File: config.mk
export PLATFORM = asap7
export DESIGN_NAME = prog_loader
export DESIGN_NICKNAME = d
export VERILOG_FILES = /design/src/rtl/prog_loader.sv
export SDC_FILE = /design/constraint.sdc
export NUM_CORES = 1
export LEC_CHECK = 0
export ABC_AREA = 1
export BUFFER_PORTS_ARGS = -buffer_cell BUFx2_ASAP7_75t_R
export CAP_MARGIN = 20
export CORE_MARGIN = 2.5
export CORE_UTILIZATION = 25
export CORNER = TC
export DETAILED_ROUTE_END_ITERATION = 16
export GPL_TIMING_DRIVEN = 0
export SLEW_MARGIN = 5
export SYNTH_ARGS = -nofsm -noshare
export SYNTH_HDL_FRONTEND = slang
export SYNTH_SLANG_ARGS = --single-unit
File: constraint.sdc
# times in ps, capacitances in fF
create_clock -name clk -period 500 [get_ports clk]
set_clock_uncertainty 20 [all_clocks]
set_input_delay 75 -clock clk [delete_from_list [all_inputs] [get_ports clk]]
set_output_delay 75 -clock clk [all_outputs]
set_load 1 [all_outputs]
File: src/rtl/prog_loader.sv
// prog_loader: streams a program into comp's out-of-band write port while
// holding the core in reset, then releases it and times the run until halt
// or a cycle limit.
module prog_loader #(
  parameter int ADDR_W     = 8,
  parameter int MAX_CYCLES = 100
) (
  input  logic              clk,
  input  logic              rst,
  input  logic              start,
  input  logic [ADDR_W:0]   load_len,
  input  logic [31:0]       in_data,
  input  logic              in_valid,
  output logic              in_ready,
  output logic [31:0]       oob_wr_addr,
  output logic [31:0]       oob_wr_data,
  output logic              oob_wen,
  output logic              cpu_rst,
  input  logic              halt,
  output logic              busy,
  output logic              done,
  output logic              timed_out,
  output logic [31:0]       run_cycles
);

  typedef enum logic [2:0] {
    S_IDLE,
    S_LOAD,
    S_SETTLE,
    S_RUN,
    S_DONE
  } state_t;

  localparam logic [31:0] CYC_LIMIT = 32'(MAX_CYCLES);

  state_t          state_q, state_d;
  logic [ADDR_W:0] cnt_q, cnt_d;
  logic [ADDR_W:0] len_q, len_d;
  logic [31:0]     addr_q, addr_d;
  logic [31:0]     data_q, data_d;
  logic            wen_q, wen_d;
  logic            cpu_rst_q, cpu_rst_d;
  logic            timed_out_q, timed_out_d;
  logic [31:0]     run_cycles_q, run_cycles_d;

  logic            accept;
  logic [ADDR_W:0] cnt_inc;
  logic [31:0]     run_inc;

  // Handshake and status outputs decoded directly from state.
  always_comb begin
    in_ready = (state_q == S_LOAD);
    busy     = (state_q == S_LOAD) || (state_q == S_SETTLE) || (state_q == S_RUN);
    done     = (state_q == S_DONE);
    accept   = in_valid && (state_q == S_LOAD);
  end

  // Next-state logic: load sequencing, settle cycle and run-cycle counting.
  always_comb begin
    state_d      = state_q;
    cnt_d        = cnt_q;
    len_d        = len_q;
    addr_d       = addr_q;
    data_d       = data_q;
    wen_d        = 1'b0;
    cpu_rst_d    = cpu_rst_q;
    timed_out_d  = timed_out_q;
    run_cycles_d = run_cycles_q;
    cnt_inc      = cnt_q + 1'b1;
    run_inc      = run_cycles_q + 32'd1;

    case (state_q)
      S_IDLE, S_DONE: begin
        if (start) begin
          len_d        = load_len;
          cnt_d        = '0;
          timed_out_d  = 1'b0;
          run_cycles_d = '0;
          cpu_rst_d    = 1'b1;
          // An empty program skips straight to the settle cycle.
          state_d      = (load_len == '0) ? S_SETTLE : S_LOAD;
        end
      end
      S_LOAD: begin
        if (accept) begin
          wen_d  = 1'b1;
          addr_d = 32'(cnt_q);
          data_d = in_data;
          cnt_d  = cnt_inc;
          if (cnt_inc == len_q) begin
            state_d = S_SETTLE;
          end
        end
      end
      S_SETTLE: begin
        // The final write strobe lands in this cycle while comp is still in reset.
        cpu_rst_d = 1'b0;
        state_d   = S_RUN;
      end
      S_RUN: begin
        run_cycles_d = run_inc;
        if (halt) begin
          timed_out_d = 1'b0;
          state_d     = S_DONE;
        end else if (run_inc == CYC_LIMIT) begin
          timed_out_d = 1'b1;
          state_d     = S_DONE;
        end
      end
      default: begin
        state_d = S_IDLE;
      end
    endcase
  end

  // State and registered-output flops; async reset abandons any load in progress.
  always_ff @(posedge clk or negedge rst) begin
    if (!rst) begin
      state_q      <= S_IDLE;
      cnt_q        <= '0;
      len_q        <= '0;
      addr_q       <= '0;
      data_q       <= '0;
      wen_q        <= 1'b0;
      cpu_rst_q    <= 1'b1;
      timed_out_q  <= 1'b0;
      run_cycles_q <= '0;
    end else begin
      state_q      <= state_d;
      cnt_q        <= cnt_d;
      len_q        <= len_d;
      addr_q       <= addr_d;
      data_q       <= data_d;
      wen_q        <= wen_d;
      cpu_rst_q    <= cpu_rst_d;
      timed_out_q  <= timed_out_d;
      run_cycles_q <= run_cycles_d;
    end
  end

  assign oob_wr_addr = addr_q;
  assign oob_wr_data = data_q;
  assign oob_wen     = wen_q;
  assign cpu_rst     = cpu_rst_q;
  assign timed_out   = timed_out_q;
  assign run_cycles  = run_cycles_q;

endmodule

Yosys cells after proc, flatten, opt, wreduce, memory -nomap -nowiden
Cells that the tools add are included.

storage, ports and cells
  register bits = 97
  latch bits = 0
  RAM bits = 0
  ROM bits = 0
  output and inout bits = 102
  logic and storage cells = 57
  memories = 0

cells by class
  $add $sub $neg = 2
  multiply operators = 0
  divide/modulo/power cells = 0
  order comparisons = 0
  equality and inequality tests = 10
  shift operators = 0
  mux-type cells = 20
  bitwise gates (word level) = 0
  reduce and logical (&&, ||, !) cells = 16

operators with widths
  operator               number
  $pmux 32 s2            1
  $add 32x1->32 const B  1
  $eq 32x7->1 const B    1
  $mux 32                1
  $mux 9                 2
  $pmux 9 s2             1
  $mux 3                 5
  $pmux 3 s4             1
  $add 9x1->9 const B    1
  $eq 9x9->1             1
  $logic_not 9->1        1
  $reduce_and 2->1       4
  $eq 3x2->1 const B     2
  $mux 1                 6
  $reduce_and 3->1       2
  $reduce_bool 2->1      3
  $ne 2x1->1 const B     2
  $pmux 1 s2             2
  $reduce_and 4->1       1
  $eq 3x1->1 const B     1
  $eq 3x3->1 const B     1
  $logic_not 3->1        1
  $ne 3x2->1 const B     1
  $logic_or 1x1->1       2
  4 further kinds        4

Depth between registers and ports, before layout
Gate-level depths: netlist of run 1.

  depth after elaboration = 5
  mapped depth = 14
  mapped depth without buffers = 14

Least setup slack after synthesis of run 1
Ideal clock, no wire load.

  path type = reg-to-reg
  from = register run_cycles_q[0] (netlist: run_cycles[0])
  to = register timed_out_q (netlist: timed_out)
  library setup time = 21.0 ps
  arrival = 334.0 ps
  setup slack = 125.0 ps
  stages on the path, launching flop included = 15
  path buffers = 0
  clock period less this slack = 375.0 ps
  path through = DFFASRHQNx1 NOR2x2 NAND2x2 NOR2x2 NAND2x2 INVx5 NAND2x2 NAND2x2 NAND2x2 NOR2x2 NAND2x2 NOR2x2 AOI21x1 OAI21x1 NAND2x2

on the way
  cells in the longest elaborated chain, start to end = 4

RTL lines
  element                     line  text
  start, declared             44    logic [31:0] run_cycles_q, run_cycles_d;
  start signal, assigned      137   run_cycles_q <= run_cycles_d;
  $add 32x1->32               70    run_inc = run_cycles_q + 32'd1;
  $eq 32x7->1                 105   end else if (run_inc == CYC_LIMIT) begin
  $ne 3x2->1 (no line)        --
  $reduce_and 3->1 (no line)  --
  end signal, assigned        136   timed_out_q <= timed_out_d;
  end, declared               43    logic timed_out_q, timed_out_d;

No other way between the ends.
A chain may end at the register's enable or synchronous reset.

Worst setup path after layout of run 1
  from = register run_cycles_q[8] (netlist: run_cycles[8])
  to = register timed_out_q (netlist: timed_out)

The elaborated chain is that of the path after synthesis.

==> impl_metrics.yaml, run 1 <==
logic_synthesis:
  synth.cell_area_sq_um: 87.4
  yosysUniqueCellTypes: 34
  yosysSeqAreaShare_pct: 42.1
  dominantRegCellSynth: "DFFASRHQNx1"
  synth_cells: 667
  yosys_warnings: 1
  synth-async-reset-ratio_pct: 100
  ys_ff_latch: 97
  syn_area_per_cell_sq_um: 0.131
power_and_ir_drop:
  vdd_drop_max_uv: 2190
  power_leakage_uw: 0.0782
  cellPowerDensity_nw_per_um2: 7870
floorplan:
  pin_count: 148
  chipWidth_um: 23.7
  row_count: 68
  initial_core_util_pct: 25.6
  coreArea_sq_um: 342
  die_area_sq_um: 562
  die_h_um: 23.7
route:
  drt_wl_total_um: 2340
  postRouteAntennaNets: 0
  drt-initial-drc-count: 102
  routed-via-count: 6650
  wl_per_cell_um: 2.17
  first_pass_iters: 2
  drc: 0
  routed_via_density: 6.19
cells_and_area:
  final_common_cell: "BUFx2"
  area_growth_pct: 24.7
  post_route_cells_drive_above_1_share_pct: 28.1
  final_cell_mix: "BUFx2 (178), INVx1 (114), DFFASRHQNx1 (97), TIEHIx1 (97), NOR2x1 (82)"
  fin_nets: 980
  nFillCells: 1652
  n_antenna_cell: 0
  final_area_sq_um: 109
  postLayoutCoreUtil_pct: 31.9
critical_path:
  slowest_stage: "DFFASRHQNx1"
  start_kind: "flip-flop"
  crit_type: "flip-flop to flip-flop"
  cpMostUsedCell: "NAND2x2"
  worstPathArrival_ps: 453
  cp_cell_sequence: "NOR2x2 -> NAND2x1 -> NOR2x1 -> NAND2x2 -> INVx5 -> NAND2x1 -> NAND2x1 -> NAND2x2 -> NOR2x2 -> NAND2x2 -> NOR2x2 -> AOI21x1 -> OAI21x1 -> NAND2x2"
  cp_max_fo: 5
  end_kind: "flip-flop"
  cp.buffers_inverters: 1
  required_ps: 534
  cpLargestDelayFamily: "simple AND/OR/NAND/NOR gates"
  slowest_delay_ps: 94
clock_network:
  root_buffer: "BUFx4"
  post_cts_resized: 0
  clockBufferDepth: 2
  ctsHoldBuffers: 11
  cts.sinks: 97
  post-cts-setup-buffers: 0
  htreeDepth: 3
  cts_buffers: 9
  path_clk_slew_ps: 34
  cts_tree: "done"
  clk_latency_ps: 72
placed_design:
  place_area_sq_um: 107
  hpwl_um: 1920
  io_buffer_count: 124
  gp_congestion: 0.554
min_path:
  hp-class: "primary input to async pin"
global_routing:
  grt_util_all_layers_pct: 4.98
  overflow: 0
  grt_pass1_vias: 5924
  grt_max_degree: 29
  grt_pass1_wl_um: 3480
timing:
  period_share_pct: 83.9
  min_period_ps: 419
  hold_viol: 0
  rsz0062_at_grt: "false"
  finalSetupTns_ps: 0
  tightest_slew_ps: 91.5
  setup_violations: 0
  slew_headroom_pct: 71.4
  whs_ps: 8.17
  fmax_mhz: 2390
  maxSlewViolCount: 0
run:
  cap_violations: 0
run_status:
  status: "completed"
-- metrics by stage --
step,setup WS [ps],power [uW],instances
floorplan,125,612,785
global placement,88.7,731,1045
detailed placement,87.1,735,1048
CTS,81.9,870,1075
global route,66.7,902,1075
finish,80.7,858,1075
-- Yosys cell counts (2+ instances only) --
library cell / count / area share [%]
INVx5: 2 / 0.23
AND4x1: 2 / 0.23
OAI22x1: 7 / 1.2
BUFx2: 43 / 3.6
AO32x1: 18 / 2.4
OA21x2: 3 / 0.35
NAND3x1: 6 / 1.1
OAI21x1: 20 / 2.7
DFFASRHQNx1: 97 / 42
AO21x1: 58 / 5.8
XOR2x2: 18 / 3.3
NOR2x1: 82 / 8.2
AO22x1: 13 / 2.0
OR3x1: 3 / 0.30
AND3x1: 48 / 4.8
AND2x2: 11 / 1.1
NAND2x2: 12 / 2.0
XNOR2x2: 5 / 0.92
AOI21x1: 15 / 2.0
NOR2x2: 8 / 1.3
NAND2x1: 67 / 6.7
OR2x2: 3 / 0.30
INVx1: 114 / 5.7
NOR3x1: 2 / 0.37
-- state kept, by name, indices dropped and copies added, names as in the netlist --
register     cells
cnt_q            9
cpu_rst          1
len_q            9
oob_wen          1
oob_wr_addr      9
oob_wr_data     32
run_cycles      32
state_q          3
timed_out        1
-- layer usage --
metal  track usage [%]  wire (um)  vias to the layer above
M6                   0          0                        0
M1                   -          -                     2518
M7                   0          0                        -
M4                2.81        290                       68
M5                1.46         87                        0
M3                9.02       1020                      363
M2                11.2        944                     3701
-- kinds of logic after synthesis --
kind of cell / share of synthesized area [%]
AO/OA/AOI/OAI: 16.9
other: 0.100
XOR/XNOR: 4.22
AND/OR/NAND/NOR: 27.0
flip-flops: 42.1
buffers and inverters: 9.69
-- final timing paths --
kind                                start               to  slack, ps  depth (start not counted)
setup / recovery            run_cycles[8]        timed_out         81                         14
max in group asynchronous             rst  oob_wr_data[24]        379                          4
hold reg to reg            oob_wr_addr[0]   oob_wr_addr[0]         38                          1
min in group clk              in_data[14]  oob_wr_data[14]         13                          3
hold / removal                        rst    run_cycles[6]          8                          3
setup reg to reg            run_cycles[8]        timed_out         81                         14
-- worst reg2reg max path: stages, from the launching register on --
cell,delay [ps]
DFFASRHQNx1,94
NOR2x2,30
NAND2x1,30
NOR2x1,30
NAND2x2,31
INVx5,18
NAND2x1,20
NAND2x1,16
NAND2x2,17
NOR2x2,18
NAND2x2,17
NOR2x2,13
AOI21x1,18
OAI21x1,17
NAND2x2,12
-- where the power goes --
part	switching (uW)	leakage, uW	internal (uW)
clock network	86.8	0.00197	46.9
registers	44.0	0.0150	270
logic	221	0.0612	189
total	351	0.0782	507
-- final cells by class --
class                      count  area (sq um)  share of cell area [%]
buffer                        44          3.22                    2.96
clock buffer                  11          1.17                    1.07
clock inverter                 5         0.481                   0.441
inverter                     117          5.25                    4.81
multi-input combinational    407          42.1                    38.6
sequential                    97          36.8                    33.7
tap                          136          3.97                    3.64
tie                          120          5.25                    4.81
timing repair buffer         138          10.8                    9.92
(Power assumes the default switching activity.)
==> inputs of run 2 (changes only) <==
Clock period 500 ps to 360 ps, I/O delays scaled along.
==> impl_metrics.yaml, run 2 (synthesis results as in run 1) <==
floorplan:
  row_count: 68
  coreArea_sq_um: 342
  initial_core_util_pct: 25.6
  pin_count: 148
  chipWidth_um: 23.7
  die_area_sq_um: 562
  die_h_um: 23.7
route:
  postRouteAntennaNets: 0
  routed_via_density: 5.99
  drc: 0
  drt-initial-drc-count: 124
  routed-via-count: 6937
  drt-m2-wl_um: 942
  m4_length_um: 294
  first_pass_iters: 3
  drt_wl_total_um: 2400
  wl_per_cell_um: 2.07
  wl_m3_um: 1070
critical_path:
  slowest_stage: "DFFASRHQNx1"
  worstPathArrival_ps: 412
  cpLargestDelayFamily: "simple AND/OR/NAND/NOR gates"
  critical_path.endpoint: "timed_out"
  r2r_setup_slack_ps: -17
  ff2ff_path_depth: 12
  crit_type: "flip-flop to flip-flop"
  slowest_delay_ps: 78
  cpMostUsedCell: "NAND2x1"
  start_kind: "flip-flop"
  cp.buffers_inverters: 1
  cp_max_fo: 4
  r2r-start: "run_cycles[3]"
  required_ps: 394
  timing.rr.end: "timed_out"
  cp_cell_sequence: "NOR2x1 -> NAND2x2 -> NOR2x1 -> NAND2x1 -> BUFx3 -> OAI21x1 -> NAND2x1 -> NAND2x1 -> NOR2x1 -> NAND2x1 -> OR3x1 -> NAND2x2"
  cp.depth: 12
  end_kind: "flip-flop"
  crit_path_start: "run_cycles[3]"
clock_network:
  path_clk_slew_ps: 32
  root_buffer: "BUFx4"
  clockBufferDepth: 2
  cts_buffers: 9
  cts.sinks: 97
  cts_tree: "done"
  clk_latency_ps: 71
  htreeDepth: 3
timing:
  fmax_mhz: 2650
  maxSlewViolCount: 0
  slew_headroom_pct: 71.7
  finalSetupTns_ps: -45.4
  setup_slack_ps: -17.3
  hold_viol: 0
  period_share_pct: 105
  rsz0062_at_grt: "true"
  tightest_slew_ps: 90.4
  min_period_ps: 377
  whs_ps: 8.45
  setup_violations: 4
placed_design:
  dp.cells: 1047
  hpwl_um: 1890
  gp_congestion: 0.554
  io_buffer_count: 124
  place_area_sq_um: 107
power_and_ir_drop:
  power_uw: 1240
  vdd_drop_max_uv: 2410
  cellPowerDensity_nw_per_um2: 10600
  power_leakage_uw: 0.0908
run_status:
  violations: "negative setup slack"
  status: "complete, but fails checks"
cells_and_area:
  area_growth_pct: 33.8
  finalNonFillerCells: 1159
  final_cell_mix: "BUFx2 (219), INVx1 (113), DFFASRHQNx1 (97), TIEHIx1 (97), NOR2x1 (79)"
  final_common_cell: "BUFx2"
  fin_nets: 1064
  nFillCells: 1674
  post_route_cells_drive_above_1_share_pct: 35.1
  n_antenna_cell: 0
  final_area_sq_um: 117
global_routing:
  grt_pass1_vias: 6470
  grt_util_all_layers_pct: 5.21
  overflow: 0
  grt_max_degree: 42
  grt_pass1_wl_um: 3670
run:
  cap_violations: 0
min_path:
  hp-class: "primary input to flip-flop"
[run 2: cell count changes in the layout (fill, tap and decap cells not counted), sizes merged]
cell,before,now
BUF,193,277
CKINVDC,0,1
INV,122,121
[run 2: where the power goes]
part	switching (uW)	internal, uW	total, uW
registers	49.0	375	424
logic	327	287	614
clock network	122	75.3	197
total	498	737	1240
[run 2: metal layers]
| layer | vias up | part of all wire (%) | track usage, % |
|---|---|---|---|
| M3 | 349 | 45 | 9.68 |
| M1 | 2686 | - | - |
| M6 | 0 | 0 | 0 |
| M7 | - | 0 | 0 |
| M4 | 73 | 12 | 2.92 |
| M2 | 3829 | 39 | 11.5 |
| M5 | 0 | 3.7 | 1.53 |
[run 2: worst min path at each step]
stage | from | to | slack, ps | cells past startpoint
after global placement | oob_wr_addr[0] | oob_wr_addr[0] | 39 | 1
after CTS | in_data[31] | oob_wr_data[31] | 3 | 4
after detailed placement | oob_wr_addr[0] | oob_wr_addr[0] | 39 | 1
after floorplan | rst | cpu_rst | 7 | 0
final | in_data[31] | oob_wr_data[31] | 8 | 4
after global routing | in_data[31] | oob_wr_data[31] | 2 | 4
[run 2: what timing repair did]
action                                  4_1_cts  5_1_grt
endpoints found under the setup margin        5        4
resized for setup                            10        1
pin swaps                                    23        8
setup buffers                                38        5
hold endpoints to repair                     60        0
hold buffers                                 54        0
cloned                                        0        0
[run 2: final cells by class]
class                   count  area, sq um  share of cell area [%]
multi-input cells         407         42.7                    36.5
flip-flops and latches     97         36.8                    31.4
repair buffers            223         17.8                    15.2
inverters                 117         5.26                    4.50
tie cells                 120         5.25                    4.49
well taps                 136         3.97                    3.39
plain buffers              43         3.15                    2.69
clock buffers              11         1.30                    1.11
clock inverters             5        0.744                   0.636
[run 2: metrics by stage]
step / setup slack (ps) / util (%)
floorplan: -11.7 / -
global placement: -46.9 / 30.9
detailed placement: -51.6 / 31.1
CTS: -19.6 / 34.0
global route: -31.6 / 34.2
finish: -17.3 / 34.2
[run 2: tightest hold or removal path, stage by stage]
cell	delay, ps
BUFx2	15
BUFx2	17
AND3x1	15
AO21x1	17
